==> src/rtl/usbfs_pkg.sv <==
// USB full-speed packet transmitter shared definitions.
// PID codes, CRC16 constants and the packet FSM states.
package usbfs_pkg;

  localparam logic [3:0] PID_ACK   = 4'h2;
  localparam logic [3:0] PID_NAK   = 4'hA;
  localparam logic [3:0] PID_STALL = 4'hE;
  localparam logic [3:0] PID_DATA0 = 4'h3;
  localparam logic [3:0] PID_DATA1 = 4'hB;

  localparam logic [15:0] CRC16_INIT     = 16'hFFFF;
  localparam logic [15:0] CRC16_POLY_REF = 16'hA001;

  typedef enum logic [2:0] {
    ST_IDLE,
    ST_PID,
    ST_DATA,
    ST_CRC,
    ST_DONE
  } tx_state_e;

  // DATA0/DATA1/DATA2/MDATA all end in 2'b11.
  function automatic logic pid_has_data(input logic [3:0] pid);
    return pid[1:0] == 2'b11;
  endfunction

endpackage

==> src/rtl/usbfs_crc16.sv <==
// Serial CRC16 (reflected 0xA001) for USB data payloads.
// One bit per enabled cycle; init reloads 0xFFFF.
module usbfs_crc16
  import usbfs_pkg::*;
(
  input  logic        clk,
  input  logic        rst,
  input  logic        init_i,
  input  logic        en_i,
  input  logic        bit_i,
  output logic [15:0] crc_o
);

  logic [15:0] crc_q;
  logic [15:0] crc_d;
  logic        fb;

  assign fb    = crc_q[0] ^ bit_i;
  assign crc_o = crc_q;

  // Next CRC value: init wins over a bit update.
  always_comb begin
    crc_d = crc_q;
    if (init_i)
      crc_d = CRC16_INIT;
    else if (en_i)
      crc_d = (crc_q >> 1) ^ (fb ? CRC16_POLY_REF : 16'h0000);
  end

  // CRC register.
  always_ff @(posedge clk) begin
    if (rst) crc_q <= CRC16_INIT;
    else     crc_q <= crc_d;
  end

endmodule

==> src/rtl/usbfs_packet_tx.sv <==
// USB FS packet serialiser: PID, payload and CRC16, LSB-first.
// Bytes are pulled on demand; bits are served on request.
module usbfs_packet_tx
  import usbfs_pkg::*;
#(
  parameter logic [9:0] MAX_PAYLOAD = 10'd1023
) (
  input  logic       clk,
  input  logic       rst,
  input  logic       tp_sta,
  input  logic [3:0] tp_pid,
  output logic       tp_byte_req,
  input  logic [7:0] tp_byte,
  input  logic       tp_fin_n,
  output logic       tx_sta,
  input  logic       tx_bit_req,
  output logic       tx_bit,
  output logic       tx_fin_n,
  output logic       busy
);

  tx_state_e   state_q, state_d;
  logic [7:0]  shift_q, shift_d;
  logic [3:0]  cnt_q, cnt_d;
  logic [9:0]  bytes_q, bytes_d;
  logic        has_data_q, has_data_d;
  logic        fetch_q, fetch_d;
  logic        tx_sta_q, tx_sta_d;
  logic        tx_bit_q, tx_bit_d;
  logic        tx_fin_n_q, tx_fin_n_d;
  logic        busy_q, busy_d;

  logic        byte_req;
  logic        crc_init;
  logic        crc_en;
  logic        more;
  logic [15:0] crc;

  usbfs_crc16 u_crc (
    .clk    (clk),
    .rst    (rst),
    .init_i (crc_init),
    .en_i   (crc_en),
    .bit_i  (shift_q[0]),
    .crc_o  (crc)
  );

  assign tp_byte_req = byte_req & ~rst;
  assign tx_sta      = tx_sta_q;
  assign tx_bit      = tx_bit_q;
  assign tx_fin_n    = tx_fin_n_q;
  assign busy        = busy_q;

  // Whether another payload byte should be fetched after this byte.
  always_comb begin
    if (state_q == ST_PID)
      more = has_data_q && (MAX_PAYLOAD != 10'd0);
    else
      more = (bytes_q != MAX_PAYLOAD);
  end

  // Packet FSM: next state, bit serving and byte fetch.
  always_comb begin
    state_d    = state_q;
    shift_d    = shift_q;
    cnt_d      = cnt_q;
    bytes_d    = bytes_q;
    has_data_d = has_data_q;
    fetch_d    = 1'b0;
    tx_sta_d   = 1'b0;
    tx_bit_d   = tx_bit_q;
    tx_fin_n_d = tx_fin_n_q;
    busy_d     = busy_q;
    byte_req   = 1'b0;
    crc_init   = 1'b0;
    crc_en     = 1'b0;
    unique case (state_q)
      ST_IDLE: begin
        if (tx_bit_req) tx_fin_n_d = 1'b0;
        if (tp_sta) begin
          shift_d    = {~tp_pid, tp_pid};
          cnt_d      = 4'd0;
          bytes_d    = 10'd0;
          has_data_d = pid_has_data(tp_pid);
          crc_init   = 1'b1;
          tx_sta_d   = 1'b1;
          busy_d     = 1'b1;
          state_d    = ST_PID;
        end
      end
      ST_PID, ST_DATA: begin
        if (fetch_q) begin
          cnt_d = 4'd0;
          if (tp_fin_n) begin
            shift_d = tp_byte;
            bytes_d = bytes_q + 10'd1;
            state_d = ST_DATA;
          end else begin
            state_d = ST_CRC;
          end
        end else if (tx_bit_req) begin
          tx_bit_d   = shift_q[0];
          tx_fin_n_d = 1'b1;
          shift_d    = {1'b0, shift_q[7:1]};
          cnt_d      = cnt_q + 4'd1;
          crc_en     = (state_q == ST_DATA);
          if (cnt_q == 4'd7) begin
            cnt_d = 4'd0;
            if (state_q == ST_PID && !has_data_q)
              state_d = ST_DONE;
            else if (!more)
              state_d = ST_CRC;
            else begin
              byte_req = 1'b1;
              fetch_d  = 1'b1;
            end
          end
        end
      end
      ST_CRC: begin
        if (tx_bit_req) begin
          tx_bit_d   = ~crc[cnt_q];
          tx_fin_n_d = 1'b1;
          cnt_d      = cnt_q + 4'd1;
          if (cnt_q == 4'd15) begin
            cnt_d   = 4'd0;
            state_d = ST_DONE;
          end
        end
      end
      ST_DONE: begin
        if (tx_bit_req) begin
          tx_fin_n_d = 1'b0;
          busy_d     = 1'b0;
          state_d    = ST_IDLE;
        end
      end
      default: state_d = ST_IDLE;
    endcase
  end

  // State and output registers.
  always_ff @(posedge clk) begin
    if (rst) begin
      state_q    <= ST_IDLE;
      shift_q    <= 8'h00;
      cnt_q      <= 4'd0;
      bytes_q    <= 10'd0;
      has_data_q <= 1'b0;
      fetch_q    <= 1'b0;
      tx_sta_q   <= 1'b0;
      tx_bit_q   <= 1'b0;
      tx_fin_n_q <= 1'b0;
      busy_q     <= 1'b0;
    end else begin
      state_q    <= state_d;
      shift_q    <= shift_d;
      cnt_q      <= cnt_d;
      bytes_q    <= bytes_d;
      has_data_q <= has_data_d;
      fetch_q    <= fetch_d;
      tx_sta_q   <= tx_sta_d;
      tx_bit_q   <= tx_bit_d;
      tx_fin_n_q <= tx_fin_n_d;
      busy_q     <= busy_d;
    end
  end

  // A bit request must not land on the byte response cycle.
  always_ff @(posedge clk) begin
    if (!rst && fetch_q)
      assert (!tx_bit_req)
        else $error("tx_bit_req during byte response cycle");
  end

endmodule

==> config.mk <==
export PLATFORM = ihp-sg13g2
export DESIGN_NAME = usbfs_packet_tx
export DESIGN_NICKNAME = d
export VERILOG_FILES = /design/src/rtl/usbfs_pkg.sv /design/src/rtl/usbfs_crc16.sv /design/src/rtl/usbfs_packet_tx.sv
export SDC_FILE = /design/constraint.sdc
export NUM_CORES = 1
export LEC_CHECK = 0
export BUFFER_PORTS_ARGS = -buffer_cell sg13g2_buf_4
export CAP_MARGIN = 40
export CORE_MARGIN = 20
export CORE_UTILIZATION = 50
export CTS_CLUSTER_SIZE = 5
export DETAILED_ROUTE_END_ITERATION = 12
export GPL_TIMING_DRIVEN = 0
export PLACE_DENSITY_LB_ADDON = 0.25
export SYNTH_ARGS = -nofsm -noshare
export SYNTH_HDL_FRONTEND = slang
export SYNTH_SLANG_ARGS = --single-unit
==> constraint.sdc <==
create_clock -name clk -period 2.1 [get_ports clk]
set_input_delay 0.315 -clock clk [delete_from_list [all_inputs] [get_ports clk]]
set_output_delay 0.315 -clock clk [all_outputs]
set_load 0.1 [all_outputs]
# After elaboration in Yosys (flattened, before gate mapping)
# Index checks and enable logic that the tools add are counted.
[op_classes]
n_addsub = 2
n_lt_le_gt_ge = 1
n_eq_ne = 21
mux = 52
bitwise = 6
reduce_logical = 19
[ops]
columns = ["cell", "count"]
rows = [
  ["$mux W8", 4],
  ["$mux W10", 3],
  ["$mux W3", 9],
  ["$mux W4", 6],
  ["$mux W1", 21],
  ["$pmux W10 S2", 1],
  ["$mux W16", 1],
  ["$ne A2 B2 Y1 const B", 8],
  ["$pmux W8 S2", 1],
  ["$reduce_and A4 Y1", 4],
  ["$xor A15 B16 Y16", 1],
  ["$pmux W3 S4", 1],
  ["$pmux W4 S3", 1],
  ["$add A10 B1 Y10 const B", 1],
  ["$ne A10 B10 Y1 const B", 1],
  ["$ne A3 B3 Y1 const B", 3],
  ["$reduce_and A7 Y1", 1],
  ["$eq A3 B2 Y1 const B", 2],
  ["$reduce_and A3 Y1", 2],
  ["$reduce_bool A2 Y1", 3],
  ["$reduce_bool A3 Y1", 2],
  ["$reduce_or A2 Y1", 3],
  ["$lt A4 B5 Y1 const B", 1],
  ["$add A4 B1 Y4 const B", 1],
  ["other kinds (18)", 20],
]
[totals]
reg_bits = 47
input_bits = 17
output_inout_bits = 5
wordCells = 112

# Logic depth before layout (Yosys ltp)
# Gate-level depths: netlist of run 1.
[depth]
ltp_word = 9
ltp_mapped = 7
mapped_depth_nobuf = 5

# Hierarchy
# From an unflattened synthesis of run 1, not the netlist that was laid out.
[hier_totals]
hier_cells = 336
area_unflattened_um2 = 5151.0
[by_module_without_submodules]
columns = ["mod", "instances", "cells_per_inst", "area_each_um2", "seq_area_each_um2"]
rows = [
  ["usbfs_packet_tx", 1, 262, 3828.3, 1518.7],
  ["usbfs_crc16", 1, 74, 1322.7, 783.8],
]

# Worst setup path after synthesis of run 1
# No wires, ideal clock.
[synth_timing]
kind = "register to output"
from = "register state_q[1]"
to = "output port tp_byte_req"
arrival_ns = 1.890
required_ns = 1.785
setup_slack_ns = -0.105
path_stages_with_launch = 6
path_buffers = 1
cell_sequence = "dfrbpq_1 buf_2 nand2b_1 o21ai_1 o21ai_1 nor4_1"
[synth_via]
elab_chain_cells = 9
word_cells_on_any_way = 12
classes_between = "eq/ne: 2; mux: 7; bitwise: 1; reduce/logical: 2"
[synth_lines]
columns = ["item", "line", "source"]
rows = [
  ["start, declared", "usbfs_packet_tx.sv:22", "tx_state_e state_q, state_d;"],
  ["start signal, assigned", "usbfs_packet_tx.sv:156", "state_q <= state_d;"],
  ["$eq A3 B1 Y1", "usbfs_packet_tx.sv:56, usbfs_packet_tx.sv:77, usbfs_packet_tx.sv:109", ""],
  ["$mux W1", "usbfs_packet_tx.sv:56", "if (state_q == ST_PID)"],
  ["$mux W1", "usbfs_packet_tx.sv:111", "else if (!more)"],
  ["$mux W1", "usbfs_packet_tx.sv:109", "if (state_q == ST_PID && !has_data_q)"],
  ["$mux W1", "usbfs_packet_tx.sv:107", "if (cnt_q == 4'd7) begin"],
  ["$mux W1", "usbfs_packet_tx.sv:101", "end else if (tx_bit_req) begin"],
  ["$mux W1", "usbfs_packet_tx.sv:92", "if (fetch_q) begin"],
  ["$mux W1 (*)", "--", ""],
  ["$and A1 B1 Y1 (*)", "usbfs_packet_tx.sv:48", "assign tp_byte_req = byte_req & ~rst;"],
  ["end, declared", "usbfs_packet_tx.sv:12", "output logic tp_byte_req,"],
]
# Mark *: on every way between the ends. The rest lies on a longest branch, timed or not.

# Worst setup path in the final report of run 1
# Ends and elaborated chain as after synthesis.

==> run_results.csv, run 1 <==
group,metric,value,unit
setup_path,start_kind,"flop",
global_routing,grt_pass1_vias,2517,
layout,final_cell_mix,"nand2_1 (47), dfrbpq_1 (47), tiehi (47)",
die,start_util,53.4,%
setup_path,required,1780,ps
timing,finalClockSkew,2.07,ps
synthesis,ys_seq_area_share,45.7,%
pwr,p_leak,245,nW
pwr,pwr-share-clk,15.1,%
routing,ant_nets,0,
die,rows,25,
routing,drc,0,
pwr,ir_drop,0.00590,V
worst_hold_path,hp-class,"input pin to flop",
timing,finalHoldViolations,0,
placement,port-buffer-count,20,
layout,fin_nets,437,
timing,period_needed,1800,ps
routing,dr.pass1.iters,4,
global_routing,grt_max_degree,9,
routing,wl_metal2,4650,µm
routing,routed_wl,9130,µm
timing,max_freq,556,MHz
timing,tightest_slew,389,ps
clock_tree,cts_tree,"done",
synthesis,yosysWarnings,1,
pwr,switching_share,26.1,%
timing,finalSetupTns,0,ps
clock_tree,cts_setup_buffers,0,
die,die_y,140,µm
layout,area_delta_synth_final,17.9,%
layout,finalNonFillerCells,419,
synthesis,syn_area,0.00504,mm²
timing,slew_violations,0,
routing,post_drt_wl_per_cell,21.8,µm
pwr,p_switching,0.000607,W
timing,hold_ws,276,ps
setup_path,crit_arrival,1480,ps
clock_tree,numCtsBuffers,9,
placement,dpl_cell_area,0.00581,mm²
die,die_w,140,µm
clock_tree,path_clk_slew,50,ps
routing,metal4_length,410,µm
die,die_area,0.0197,mm²
clock_tree,cts_resized,0,
timing,drv_fanout,0,
synthesis,yosysUniqueCellTypes,36,
layout,drive_above_1_share,11.0,%
setup_path,critPathMaxFanout,8,
global_routing,antenna_found_initial,0,
setup_path,end_kind,"output pin",
layout,postLayoutCoreUtil,63.0,%
routing,vias,2434,
setup_path,critPathKind,"flop to output pin",
clock_tree,htreeDepth,3,
die,tap-cell-count,0,
run_status,status,"finished clean",
placement,gp_congestion,0.486,
global_routing,track_usage,6.75,%
timing,finalCritPeriodShare,85.7,%
global_routing,grt-ovfl-total,0,
clock_tree,cts_hold_buf,0,
routing,routed.top_layer,"Metal4",
synthesis,synthCells,325,
pwr,internal_power,0.00172,W
routing,route.metal3.wl,4070,µm
pwr,powerDensity,392,mW/mm²
pwr,power_frac_seq,56.2,%
job,cap_violations,0,
timing,rsz0062_at_grt,"false",
routing,dr.first_iter.drc_count,187,
synthesis,ys_ff_latch,47,
die,core-area,0.00943,mm²
die,io_pins,22,
timing,slew-limit-headroom,84.5,%
synthesis,synth.avg_cell_area,15.5,µm²
layout,final_area,0.00594,mm²
placement,post-dp-hpwl,7130,µm
routing,vias_per_cell,5.81,
clock_tree,clock-sinks,47,
pwr,comb_power_share,28.7,%
clock_tree,clk_latency,230,ps
clock_tree,cts-root-buf,"buf_4",
layout,diodes,0,
clock_tree,cts_buffer_depth,2,
global_routing,grt_first_pass_wirelength,15100,µm
placement,dp.cells,409,
timing,setup_viol,0,
## final timing paths
path	from	to	slack, ps	depth (start not counted)
worst max-delay path	state_q[1]	tp_byte_req	300	7
worst min-delay path	tp_pid[1]	has_data_q	280	3
worst max register to register	state_q[2]	u_crc.crc_o[14]	470	9
worst min register to register	shift_q[6]	shift_q[6]	310	2
## routing by layer
layer | vias to the layer above | global-route usage, %
Metal5 | - | 0
Metal4 | 0 | 0.0951
Metal3 | 67 | 10.8
Metal2 | 1058 | 16.9
Metal1 | 1309 | -
## metrics by stage
| stage | setup slack [ps] | total power (W) |
|---|---|---|
| after floorplan | 459 | 0.00181 |
| final | 301 | 0.00233 |
| after global placement | 685 | 0.00195 |
| after CTS | 300 | 0.00234 |
| after global routing | 203 | 0.00244 |
| after detailed placement | 492 | 0.00198 |
## area by class of cell
| cell class | count | area [µm²] |
|---|---|---|
| timing repair buffer | 38 | 421 |
| fill | 500 | 3490 |
| multi-input combinational | 246 | 2500 |
| buffer | 20 | 185 |
| sequential | 47 | 2300 |
| clock inverter | 1 | 5.44 |
| tie | 47 | 341 |
| clock buffer | 9 | 131 |
| inverter | 11 | 59.9 |
## worst max-delay path, cell delays in order (launching register included)
cell      delay [ps]
dfrbpq_1         240
buf_2            120
buf_1            150
nand2b_1         150
a21oi_1          110
o21ai_1          120
nor4_2           160
buf_4            210
## state kept, by name, summed over array words and instances (netlist names)
name	count
busy	1
bytes_q	10
cnt_q	4
fetch_q	1
has_data_q	1
shift_q	8
state_q	3
tx_bit	1
tx_fin_n	1
tx_sta	1
u_crc.crc_o	16
## synthesized netlist by cell type
master    count  area [µm²]
or3_2         1        14.5
xnor2_1       2        29.0
xor2_1        3        43.5
mux4_1        5         191
nand2_1      47         341
or3_1         1        12.7
buf_1         9        65.3
inv_1        11        59.9
dfrbpq_1     47        2300
nand2b_1     22         200
and4_1        3        43.5
a21oi_2       1        14.5
and2_1        6        54.4
nor3_1        6        54.4
nor2_1       19         138
nor2b_1      10        90.7
buf_8         1        23.6
nor4_2        1        21.8
nand4_1       1        10.9
a21o_1        4        50.8
nor4_1        3        32.7
and4_2        1        16.3
buf_4         1        14.5
mux2_1        6         109
a22oi_1       2        21.7
nand3_1      26         236
o21ai_1      30         272
or4_1         1        14.5
nand3b_1      5        63.5
and3_1        2        25.4
a21oi_1      26         236
nor2_2        1        10.9
or2_1         4        36.3
buf_2         9        81.6
tiehi         1        7.26
a221oi_1      7         102
## cells by family (layout without fill, tap and decap cells)
group                     after synthesis  count (layout)  synth area share [%]
AOI/OAI and AO/OA                      70              70                  13.8
xor gates and xnor gates                5               5                  1.44
other                                   1              47                 0.144
DFF                                    47              47                  45.7
buffers and inverters                  31              79                  4.86
and+or+nand+nor                       160             160                  28.1
muxes                                  11              11                  5.94
## power by group through the flow
stage          sequential, W  clock, W  combinational, W
3_3_place_gp         0.00132         0          0.000626
4_1_cts              0.00131  0.000365          0.000665
3_5_place_dp         0.00132         0          0.000659
2_1_floorplan        0.00136         0          0.000457
5_1_grt              0.00131  0.000398          0.000734
6_report             0.00131  0.000351          0.000669
Power figures use the tool's default switching activity.
==> inputs of run 2 (changes only) <==
- GPL_TIMING_DRIVEN: 0 -> default
- SYNTH_HIERARCHICAL: default -> 1
==> run 2 against run 1 <==
  * Synthesized cell count is 3.4% higher
  * Sequential share of layout area is 0.49 points higher
  * Final area is 1.3% lower
  * Utilization is 4.0 points lower
  * Sequential power hardly changed
  * First-iteration DRC count is 14% lower
  * Routed wire length is 0.14% higher
  * Total power is 5.6% lower
  * Non-clock buffer count is 15 lower
==> run_results.csv, run 2 <==
group,metric,value,unit
layout,largest_reg_flops,16,
clock_tree,cts_hold_buf,0,
layout,fin_nets,433,
timing,finalHoldViolations,0,
timing,drv_fanout,0,
clock_tree,cts_resized,0,
setup_path,start_kind,"flop",
global_routing,antenna_found_initial,0,
layout,area_delta_synth_final,13.9,%
clock_tree,cts_tree,"done",
setup_path,end_kind,"output pin",
synthesis,synth.area.mux_share,5.74,%
synthesis,synth_compound_area_share,13.8,%
global_routing,track_usage,6.38,%
layout,drive_above_1_share,9.16,%
synthesis,ys_seq_area_share,44.7,%
synthesis,ys.flop_type,"dfrbpq_1",
clock_tree,htreeDepth,3,
layout,finalNonFillerCells,415,
clock_tree,numCtsBuffers,9,
synthesis,yosysMostFrequentCell,"dfrbpq_1",
synthesis,synth_xor_area_share,1.41,%
synthesis,ys_ff_latch,47,
synthesis,synthCells,336,
routing,drc,0,
clock_tree,cts_buffer_depth,2,
timing,tightest_slew,406,ps
routing,vias_per_cell,6.00,
routing,dr.first_iter.drc_count,160,
pwr,powerDensity,374,mW/mm²
routing,vias,2492,
pwr,p_leak,279,nW
synthesis,synthSimpleGateAreaFrac,28.2,%
layout,diodes,0,
global_routing,grt_pass1_vias,2468,
die,start_util,51.7,%
synthesis,synth_commonest_cells,"dfrbpq_1 (47), o21ai_1 (36), nand2_1 (34), a21oi_1 (29), nand3_1 (25)",
die,die_w,142,µm
clock_tree,cts_setup_buffers,0,
worst_hold_path,hp-class,"input pin to flop",
timing,slew_violations,0,
routing,routed_wl,9140,µm
setup_path,critPathKind,"flop to output pin",
die,io_pins,22,
timing,setup_ws,373,ps
synthesis,yosysUniqueCellTypes,34,
setup_path,crit_arrival,1410,ps
layout,multi_input_area,0.00254,mm²
placement,port-buffer-count,21,
global_routing,grt_max_degree,9,
die,die_area,0.0200,mm²
die,die_y,142,µm
timing,finalCritPeriodShare,82.2,%
global_routing,grt_first_pass_wirelength,14600,µm
synthesis,syn_area,0.00515,mm²
synthesis,synth.top_cells.by_area,"dfrbpq_1 (45%), o21ai_1 (6.3%), a21oi_1 (5.1%)",
placement,dp.cells,405,
die,tap-cell-count,0,
layout,n_fill_cell,558,
clock_tree,path_clk_slew,50,ps
timing,period_needed,1730,ps
synthesis,synth.avg_cell_area,15.3,µm²
timing,slew-limit-headroom,83.8,%
timing,finalClockSkew,11.4,ps
job,cap_violations,0,
timing,rsz0062_at_grt,"false",
synthesis,synth_comb_area_leader,"simple AND/OR/NAND/NOR gates",
synthesis,yosysTopAreaCell,"dfrbpq_1",
layout,seq_area,0.00230,mm²
clock_tree,cts-root-buf,"buf_4",
run_status,status,"finished clean",
routing,post_drt_wl_per_cell,22.0,µm
clock_tree,clk_latency,230,ps
timing,setup_viol,0,
pwr,ir_drop,0.00284,V
synthesis,yosysTopAreaCellShare,44.7,%
placement,post-dp-hpwl,7220,µm
placement,dp_slack,581,ps
placement,gp_congestion,0.453,
routing,dr.pass1.iters,4,
pwr,finalPower,0.00220,W
routing,ant_nets,0,
global_routing,grt-ovfl-total,0,
die,rows,26,
setup_path,critPathMaxFanout,8,
layout,final_cell_mix,"dfrbpq_1 (47), tiehi (47), o21ai_1 (36)",
clock_tree,clock-sinks,47,
synthesis,yosysWarnings,4,
timing,max_freq,579,MHz
timing,finalSetupTns,0,ps
die,core-area,0.00995,mm²
setup_path,required,1780,ps
## run 2: cell type report
class | count | share of cell area, %
multi-input cells | 254 | 43.4
flip-flops and latches | 47 | 39.2
repair buffers | 43 | 7.95
tie cells | 47 | 5.81
clock buffers | 9 | 2.23
inverters | 14 | 1.33
clock inverters | 1 | 0.0928
## run 2: worst paths after layout
| check | from | endpoint | slack [ps] | cells after the start |
|---|---|---|---|---|
| worst min-delay path | rst | tx_bit | 240 | 2 |
| worst max register to register | state_q[0] | bytes_q[5] | 520 | 8 |
| worst min register to register | shift_q[4] | shift_q[4] | 310 | 2 |
| worst max-delay path | state_q[0] | tp_byte_req | 370 | 6 |
## run 2: logic make-up after synthesis
group	after synthesis
other cells	2
xor+xnor	5
simple gates	162
flops	47
compound gates	74
buf+inv	33
mux	13
## run 2: metrics by stage
step	hold slack (ps)	util, %	cell area (µm²)
after floorplan	284	-	5490
after global placement	304	57.6	5730
after detailed placement	308	57.6	5730
after CTS	235	59.0	5870
after global routing	220	59.0	5870
final	236	59.0	5870
## run 2: per-layer routing
metal / routed length, µm / vias up / GRT usage (%)
Metal2: 5100 / 1130 / 16.8
Metal5: 9 / - / 0
Metal4: 161 / 2 / 0.0947
Metal3: 3870 / 42 / 9.60
Metal1: - / 1318 / -
## run 2: where the power goes
group          internal [W]  total [W]  switching, W
logic              0.000217   0.000537      0.000320
registers           0.00127    0.00131     0.0000391
clock network      0.000159   0.000350      0.000191
total               0.00165    0.00220      0.000550
## run 2: critical path: stages (launching register included)
cell and delay [ps]:
dfrbpq_1 230, buf_1 190, nand2b_1 150, o21ai_1 150, nor2_1 90, nor4_2 170, buf_4 210
==> inputs of run 3 (changes only) <==
- ABC_AREA: default -> 1
- clock period: 2.1 -> 1.4 ns (I/O delays scaled with it)
==> run 3 against run 2 <==
  * The run now ends with negative setup slack unresolved
  * Final cell count grew 9.6%
  * Area after synthesis decreased by 5.8%
  * Worst setup slack worse by 430 ps
  * Final area is 1.9% higher
  * Utilization rose by 5.7 points
  * Sequential power increased by 66%
  * Combinational power rose to 3.3 times the previous value
  * Critical path depth rose by 3
  * Synthesized cell count increased by 1.2%
  * Flip-flop and latch count stayed put
  * Via count is 0.84% lower
  * Clock-buffer cell count did not move
==> run_results.csv, run 3 <==
group,metric,value,unit
die,die_y,139,µm
setup_path,crit_arrival,1250,ps
synthesis,synthSimpleGateAreaFrac,27.9,%
die,rows,25,
setup_path,slowest_delay,200,ps
routing,vias_per_cell,5.43,
clock_tree,clock-sinks,47,
layout,n_fill_cell,496,
timing,max_freq,685,MHz
global_routing,grt_max_degree,9,
timing,finalClockSkew,8.00,ps
timing,rsz0062_at_grt,"true",
routing,ant_nets,0,
clock_tree,htreeDepth,3,
synthesis,ys_ff_latch,47,
timing,setup_viol,5,
setup_path,crit_slowest_cell,"dfrbpq_1",
clock_tree,cts-root-buf,"buf_4",
synthesis,synth_commonest_cells,"nand2_1 (60), dfrbpq_1 (47), a21oi_1 (41), inv_1 (38), nand3_1 (35)",
global_routing,grt_first_pass_wirelength,14100,µm
timing,finalHoldViolations,0,
placement,gp_congestion,0.520,
timing,slew-limit-headroom,87.5,%
placement,dp_slack,-3.90,ps
synthesis,yosysTopAreaCellShare,47.5,%
global_routing,grt_pass1_vias,2475,
setup_path,worstPathCellList,"inv_4 > nor3_2 > nand3_1 > nor3_2 > nand3_1 > buf_1 > nand2_2 > a21oi_2 > buf_8",
setup_path,cp_top_family,"simple AND/OR/NAND/NOR gates",
synthesis,synth_compound_area_share,15.4,%
synthesis,ys_seq_area_share,47.5,%
clock_tree,clk_latency,230,ps
run_status,status,"finished with violations",
timing,period_needed,1460,ps
die,die_w,139,µm
clock_tree,cts_buffer_depth,2,
synthesis,synth_xor_area_share,0,%
synthesis,yosysWarnings,4,
layout,drive_above_1_share,16.5,%
routing,dr.first_iter.drc_count,161,
setup_path,worst-path-buf-inv,3,
pwr,switching_share,31.7,%
setup_path,start_kind,"flop",
synthesis,ys.flop_type,"dfrbpq_1",
layout,final_cell_mix,"nand2_1 (60), tiehi (47), dfrbpq_1 (43)",
placement,port-buffer-count,21,
layout,area_delta_synth_final,23.3,%
routing,routed_wl,8790,µm
timing,tightest_slew,312,ps
clock_tree,numCtsBuffers,9,
setup_path,critPathKind,"flop to output pin",
run_status,violations,"negative setup slack",
pwr,powerDensity,752,mW/mm²
routing,post_drt_wl_per_cell,19.3,µm
global_routing,grt-ovfl-total,0,
synthesis,synth_comb_area_leader,"simple AND/OR/NAND/NOR gates",
global_routing,antenna_found_initial,0,
timing,hold_ws,122,ps
synthesis,synth.top_cells.by_area,"dfrbpq_1 (47%), nand2_1 (9.0%), a21oi_1 (7.7%)",
clock_tree,path_clk_slew,50,ps
die,start_util,52.4,%
setup_path,critPathMaxFanout,3,
synthesis,syn_area,0.00485,mm²
layout,diodes,0,
layout,largest_reg_flops,16,
pwr,pwr-share-clk,11.7,%
synthesis,synthCells,340,
clock_tree,cts_tree,"done",
die,io_pins,22,
synthesis,yosysMostFrequentCell,"nand2_1",
placement,post-dp-hpwl,6650,µm
synthesis,synth.area.mux_share,0,%
pwr,comb_power_share,39.8,%
routing,vias,2471,
pwr,internal_power,0.00307,W
timing,setup_ws,-60.0,ps
synthesis,yosysTopAreaCell,"dfrbpq_1",
job,cap_violations,0,
setup_path,end_kind,"output pin",
pwr,power_frac_seq,48.5,%
synthesis,synth.avg_cell_area,14.3,µm²
routing,drc,0,
pwr,p_switching,0.00142,W
clock_tree,cts_hold_buf,0,
layout,fin_nets,473,
die,core-area,0.00925,mm²
timing,drv_fanout,0,
setup_path,required,1190,ps
pwr,ir_drop,0.00654,V
synthesis,yosysUniqueCellTypes,29,
global_routing,track_usage,6.32,%
routing,dr.pass1.iters,4,
timing,finalCritPeriodShare,104,%
die,die_area,0.0192,mm²
die,tap-cell-count,0,
pwr,p_leak,233,nW
worst_hold_path,hp-class,"input pin to flop",
timing,slew_violations,0,
layout,final_common_cell,"nand2_1",
run 3: cell types whose count changed in the layout (fill, tap and decap cells not counted), sizes merged, moves of 6 or more:
cell,delta
a21oi,+13
and2,-10
buf,+29
inv,+31
mux2,-10
nand2,+31
nand2b,-8
nand3,+10
nand3b,-6
o21ai,-15
run 3: power groups by stage:
stage,clock (W),combinational (W),sequential [W]
finish,0.000525,0.00179,0.00218
global route,0.000591,0.00196,0.00220
CTS,0.000551,0.00154,0.00218
detailed placement,0,0.00150,0.00220
global placement,0,0.00147,0.00220
floorplan,0,0.00106,0.00224
run 3: kinds of logic after synthesis:
logic type      Yosys count
compound gates           76
buf+inv                  57
flops                    47
other cells               2
simple gates            158
run 3: path summary, 6_finish.rpt:
path | from | end | slack [ps] | cells after the start
worst max-delay path | bytes_q[2] | tp_byte_req | -60 | 9
worst min-delay path | rst | has_data_q | 120 | 2
worst max register to register | bytes_q[2] | bytes_q[9] | -50 | 14
worst min register to register | tx_fin_n | tx_fin_n | 300 | 2
run 3: per-layer routing:
metal | wire length [µm] | GRT usage (%) | share of wire (%) | vias to the layer above
Metal5 | 2 | 0 | 0.023 | -
Metal4 | 244 | 0 | 2.8 | 2
Metal3 | 3960 | 10.3 | 45 | 43
Metal2 | 4580 | 15.6 | 52 | 1075
Metal1 | - | - | - | 1351
run 3: cell type report:
type                    instances  area (µm²)  area share (%)
clock buffers                   9         131            2.18
clock inverters                 1        5.44          0.0910
inverters                      45         288            4.82
multi-input cells             234        2130            35.6
flip-flops and latches         47        2310            38.6
tie cells                      47         341            5.70
repair buffers                 72         778            13.0
run 3: per-stage QoR:
stage | util, % | area [µm²] | cells | TNS (ps) | total power [W]
6_report | 64.6 | 5980 | 455 | -141 | 0.00450
3_5_place_dp | 60.1 | 5560 | 424 | -8.52 | 0.00370
5_1_grt | 64.6 | 5980 | 455 | -837 | 0.00475
3_3_place_gp | 60.1 | 5560 | 424 | 0 | 0.00367
4_1_cts | 62.8 | 5810 | 447 | -263 | 0.00427
2_1_floorplan | - | 5180 | 385 | -3.19 | 0.00330
run 3: what timing repair did:
item                       in CTS  in global routing
setup buffers                  13                  8
gates resized for setup         5                 22
pin swaps                       8                  9
setup endpoints to repair       8                 27
